`config.mk`:
```
export PLATFORM = ihp-sg13g2
export DESIGN_NAME = mux_scan_sel
export DESIGN_NICKNAME = d
export VERILOG_FILES = /design/src/rtl/mux_scan_sel.sv
export SDC_FILE = /design/constraint.sdc
export NUM_CORES = 1
export LEC_CHECK = 0
export BUFFER_PORTS_ARGS = -buffer_cell sg13g2_buf_2
export CORE_AREA = 18 18 81 84
export CTS_CLUSTER_DIAMETER = 120
export CTS_CLUSTER_SIZE = 8
export DETAILED_ROUTE_END_ITERATION = 16
export DIE_AREA = 0 0 99 102
export PLACE_DENSITY_LB_ADDON = 0.15
export SLEW_MARGIN = 25
export SYNTH_ARGS = -nofsm -noshare
export SYNTH_HDL_FRONTEND = slang
export SYNTH_SLANG_ARGS = --single-unit
```
`constraint.sdc`:
```
create_clock -name clk -period 1.6 [get_ports clk]
set_clock_uncertainty 0.15 [all_clocks]
set_input_delay 0.16 -clock clk [delete_from_list [all_inputs] [get_ports clk]]
set_output_delay 0.16 -clock clk [all_outputs]
set_load 0.02 [all_outputs]
```
`src/rtl/mux_scan_sel.sv`:
```
// ============================================================================
// Module      : mux_scan_sel
// Description : Registered N-channel strobed inverting selector with optional
//               auto-scan (enable with MUX_SCAN_SEL_SCAN_EN).
// Revision    : 1.0 - initial release
// ============================================================================
`default_nettype none

module mux_scan_sel #(
    parameter  int CH    = 16,
    parameter  int DW    = 1,
    parameter  int DWELL = 4,
    localparam int SW    = $clog2(CH)
) (
    input  logic             clk,
    input  logic             rst_n,
    input  logic             stb,
    input  logic             mode,
    input  logic [SW-1:0]    sel,
    input  logic [CH*DW-1:0] e,
    output logic [DW-1:0]    w,
    output logic [SW-1:0]    cur,
    output logic             wrap
);

    localparam int         c_npad      = 1 << SW;
    localparam logic [1:0] c_st_off    = 2'd0;
    localparam logic [1:0] c_st_direct = 2'd1;
`ifdef MUX_SCAN_SEL_SCAN_EN
    localparam logic [1:0] c_st_scan   = 2'd2;
    localparam int         c_dcw       = (DWELL > 1) ? $clog2(DWELL) : 1;
    localparam logic [c_dcw-1:0] c_dwell_last = c_dcw'(DWELL - 1);
    localparam logic [SW-1:0]    c_last_ch    = SW'(CH - 1);
`endif

    logic [1:0]    r_state;
    logic [1:0]    w_state_nxt;
    logic [SW-1:0] w_nxt;
    logic [DW-1:0] w_data_nxt;
    logic [DW-1:0] r_w;
    logic [SW-1:0] r_cur;
    logic [DW-1:0] w_chn [c_npad];

    // Pre-inverted channel table; unused codes above CH-1 read as all ones
    generate
        for (genvar k = 0; k < c_npad; k++) begin : g_ch
            if (k < CH) begin : g_real
                assign w_chn[k] = ~e[k*DW +: DW];
            end else begin : g_pad
                assign w_chn[k] = '1;
            end
        end
    endgenerate

    always_ff @(posedge clk or negedge rst_n) begin
        if (!rst_n) begin
            r_state <= c_st_off;
        end else begin
            r_state <= w_state_nxt;
        end
    end

`ifdef MUX_SCAN_SEL_SCAN_EN
    logic             r_wrap;
    logic             w_wrap_nxt;
    logic [c_dcw-1:0] r_dcnt;
    logic [c_dcw-1:0] w_dcnt_nxt;

    always_comb begin
        w_state_nxt = c_st_direct;
        if (stb) begin
            w_state_nxt = c_st_off;
        end else if (mode) begin
            w_state_nxt = c_st_scan;
        end
    end

    always_comb begin
        w_nxt      = '0;
        w_dcnt_nxt = '0;
        w_wrap_nxt = 1'b0;
        w_data_nxt = '1;
        if (!stb) begin
            if (!mode) begin
                w_nxt = sel;
            end else if (r_state == c_st_scan) begin
                if (r_dcnt != c_dwell_last) begin
                    w_dcnt_nxt = r_dcnt + 1'b1;
                    w_nxt      = r_cur;
                end else if (r_cur == c_last_ch) begin
                    w_wrap_nxt = 1'b1;
                end else begin
                    w_nxt = r_cur + 1'b1;
                end
            end
            w_data_nxt = w_chn[w_nxt];
        end
    end

    always_ff @(posedge clk or negedge rst_n) begin
        if (!rst_n) begin
            r_dcnt <= '0;
            r_wrap <= 1'b0;
        end else begin
            r_dcnt <= w_dcnt_nxt;
            r_wrap <= w_wrap_nxt;
        end
    end

    assign wrap = r_wrap;
`else
    logic w_unused_mode;
    assign w_unused_mode = mode;

    always_comb begin
        w_state_nxt = stb ? c_st_off : c_st_direct;
    end

    always_comb begin
        w_nxt      = '0;
        w_data_nxt = '1;
        if (!stb) begin
            w_nxt      = sel;
            w_data_nxt = w_chn[w_nxt];
        end
    end

    assign wrap = 1'b0;
`endif

    always_ff @(posedge clk or negedge rst_n) begin
        if (!rst_n) begin
            r_w   <= '1;
            r_cur <= '0;
        end else begin
            r_w   <= w_data_nxt;
            r_cur <= w_nxt;
        end
    end

    assign w   = r_w;
    assign cur = r_cur;

endmodule

`default_nettype wire

```
==> impl_metrics.env <==
export IMPL_initialDrtViolationCount=4
export IMPL_timing_final_crit_share_pct=65.0
export IMPL_result_of_the_run="completed"
export IMPL_ctsHtreeMaxLevel=1
export IMPL_static_leakage_power_nw=199
export IMPL_layout_area_overhead_pct=38.2
export IMPL_power_density_of_the_placed_cells_mw_per_mm2=366
export IMPL_synth_flop_cell="sg13g2_dfrbpq_1"
export IMPL_drcViolationCount=0
export IMPL_timing_critical_path_cells="buf_2 > buf_1 > mux2_1 > mux4_1 > nand2_2 > a21oi_2"
export IMPL_final_hold_viol_count=0
export IMPL_data_arrival_time_of_the_worst_path_ns=0.91
export IMPL_yosys_top_cells_area="sg13g2_dfrbpq_1 40%, sg13g2_mux2_1 24%, sg13g2_mux4_1 13%"
export IMPL_dr_pass1_iters=2
export IMPL_peak_freq_mhz=961
export IMPL_cts_root_to_sink_buffers=2
export IMPL_cpMaxStageDelayCell="sg13g2_mux2_1"
export IMPL_worst_hold_check_path_type="input pin to flop"
export IMPL_final_net_count=81
export IMPL_grt_busiest_layer="Metal3"
export IMPL_placement_io_buffers=27
export IMPL_tritoncts="built"
export IMPL_post_cts_hold_fix_bufs=0
export IMPL_unrepaired_setup_endpoints_after_global_routing="no"
export IMPL_grtUsagemetal4_pct=0
export IMPL_worstSetupStartpoint="sel[2]"
export IMPL_report_power_total_mw=0.308
export IMPL_drv_fanout=0
export IMPL_grt_first_pass_wirelength_mm=2.16
export IMPL_worst_slew_pin_slew_ns=0.214
export IMPL_crit_path_start_kind="input pin"
export IMPL_post_synth_inst_count=26
export IMPL_cts_made_buffers=3
export IMPL_design_portCount=30
export IMPL_final_max_slew_viol_count=0
export IMPL_synth_top_area_cell="sg13g2_dfrbpq_1"
export IMPL_fp_dieArea_mm2=0.0101
export IMPL_grtUsagemetal3_pct=4.20
export IMPL_cts_root_buffer="sg13g2_buf_2"
export IMPL_clkSinkCount=5
export IMPL_synth_net_count=50
export IMPL_overflow=0
export IMPL_taps=0
export IMPL_cap_violations=0
export IMPL_via_count_of_the_first_global_routing_pass=337
export IMPL_grt_antenna_before_repair=0
export IMPL_slew_limit_headroom_pct=91.5
export IMPL_avgSynthCellArea_um2=23.4
export IMPL_synth_area_um2=608
export IMPL_dieWidth_um=99
export IMPL_clk_transition_reported_paths_ns=0.03
export IMPL_global_placement_routability_congestion=0.550
export IMPL_timing_critical_path_fanout_max=8
export IMPL_finalSetupTns_ns=0
export IMPL_timing_critical_path_slowest_cell_delay_ns=0.21
export IMPL_avgViaCountPerCell=4.66
export IMPL_whs_path_depth=2
export IMPL_detail_route_antenna_nets=0
export IMPL_cts_repair_resized=0
export IMPL_postSynthRegisterBits=5
export IMPL_route_detailed_wl_per_inst_um=25.9
export IMPL_netlist_area_leader_share_pct=40.3
export IMPL_groute_layer_metal2_usage_pct=4.09
export IMPL_post_route_min_period_ns=1.04
export IMPL_end_kind="flop"
export IMPL_synth_commonest_cells="8 x sg13g2_mux2_1, 5 x sg13g2_dfrbpq_1, 4 x sg13g2_nor2b_1"
export IMPL_vdd_drop_max_uv=428
export IMPL_synth_yosys_warnings=1
export IMPL_rows=17
export IMPL_core_mm2=0.00401
export IMPL_post_cts_setup_buffer_count=0
export IMPL_yosys_cell_count_top_type="sg13g2_mux2_1"
export IMPL_detailroute_via_count=261
export IMPL_timing_setup_critical_path_class="input pin to flop"
export IMPL_timing_final_setup_violations=0
export IMPL_die_h_um=102
export IMPL_routed_wl_mm=1.45
export IMPL_synth_cell_types=11
export IMPL_critical_path_required_ns=1.47
export IMPL_start_util_pct=15.2
export IMPL_antennaDiodeCount=0
export IMPL_layout_drive_gt1_share_pct=58.9
export IMPL_ys_seq_area_share_pct=40.3
export IMPL_globalRouteTotalUtil_pct=2.09
export IMPL_hp_start="stb"
export IMPL_grt_start_max_net_pins=9
routing by layer:
layer | share of wire [%] | wire (um)
Metal2 | 43 | 629
Metal3 | 57 | 821
Metal4 | 0 | 0
Metal5 | 0 | 0
kinds of logic (layout without fill, tap and decap cells):
logic type	count (synthesis)	after routing	synth area share [%]
compound gates	1	1	2.39
flops	5	5	40.3
simple gates	6	6	10.1
buf+inv	3	33	9.55
mux	10	10	36.4
other cells	1	1	1.19
cell type report:
cell class | instances | area, um^2
Fill cell | 304 | 3170
Inverter | 1 | 5.44
Tie cell | 1 | 7.26
Multi-Input combinational cell | 17 | 298
Sequential cell | 5 | 245
Timing Repair Buffer | 28 | 252
Clock buffer | 3 | 27.2
Clock inverter | 1 | 5.44
path summary, 6_finish.rpt:
kind	slack, ns	to
min in group asynchronous	0.08	cur[2]
max in group asynchronous	1.20	w
setup / recovery	0.56	w
hold / removal	0.01	w
sequential cells by signal, summed over array words and instances, names as in the netlist:
name  flops
cur       4
w         1
placed cells by master, fill, tap and decap left out, drive strengths merged:
| master | Yosys | routed |
|---|---|---|
| nand2 | 1 | 1 |
| buf | 2 | 31 |
| a21oi | 1 | 1 |
| inv | 1 | 2 |
| nand2b | 1 | 1 |
| tielo | 1 | 1 |
| nor2b | 4 | 4 |
| mux4 | 2 | 2 |
| mux2 | 8 | 8 |
| dfrbpq | 5 | 5 |
metrics by stage:
step	worst slack (ns)	util (%)	cell area [um^2]	hold slack [ns]	std cells
CTS	0.545	21.0	840	0.0161	56
global route	0.498	21.0	840	0.00815	56
finish	0.559	21.0	840	0.0148	56
global placement	0.391	20.1	807	0.164	52
floorplan	0.692	-	608	0.0599	26
detailed placement	0.397	20.1	807	0.163	52
critical path: cells and delay by family:
family          cells  cell delay (ns)
mux                 2             0.41
buf+inv             2             0.26
simple gates        1             0.04
compound gates      1             0.04
report_power, final:
part	total, mW	switching (mW)	internal [mW]
Clock	0.0689	0.0302	0.0386
Sequential	0.177	0.000896	0.176
Combinational	0.0616	0.0237	0.0379
Total	0.308	0.0547	0.253
No activity file was read; power rests on OpenSTA's default activity.
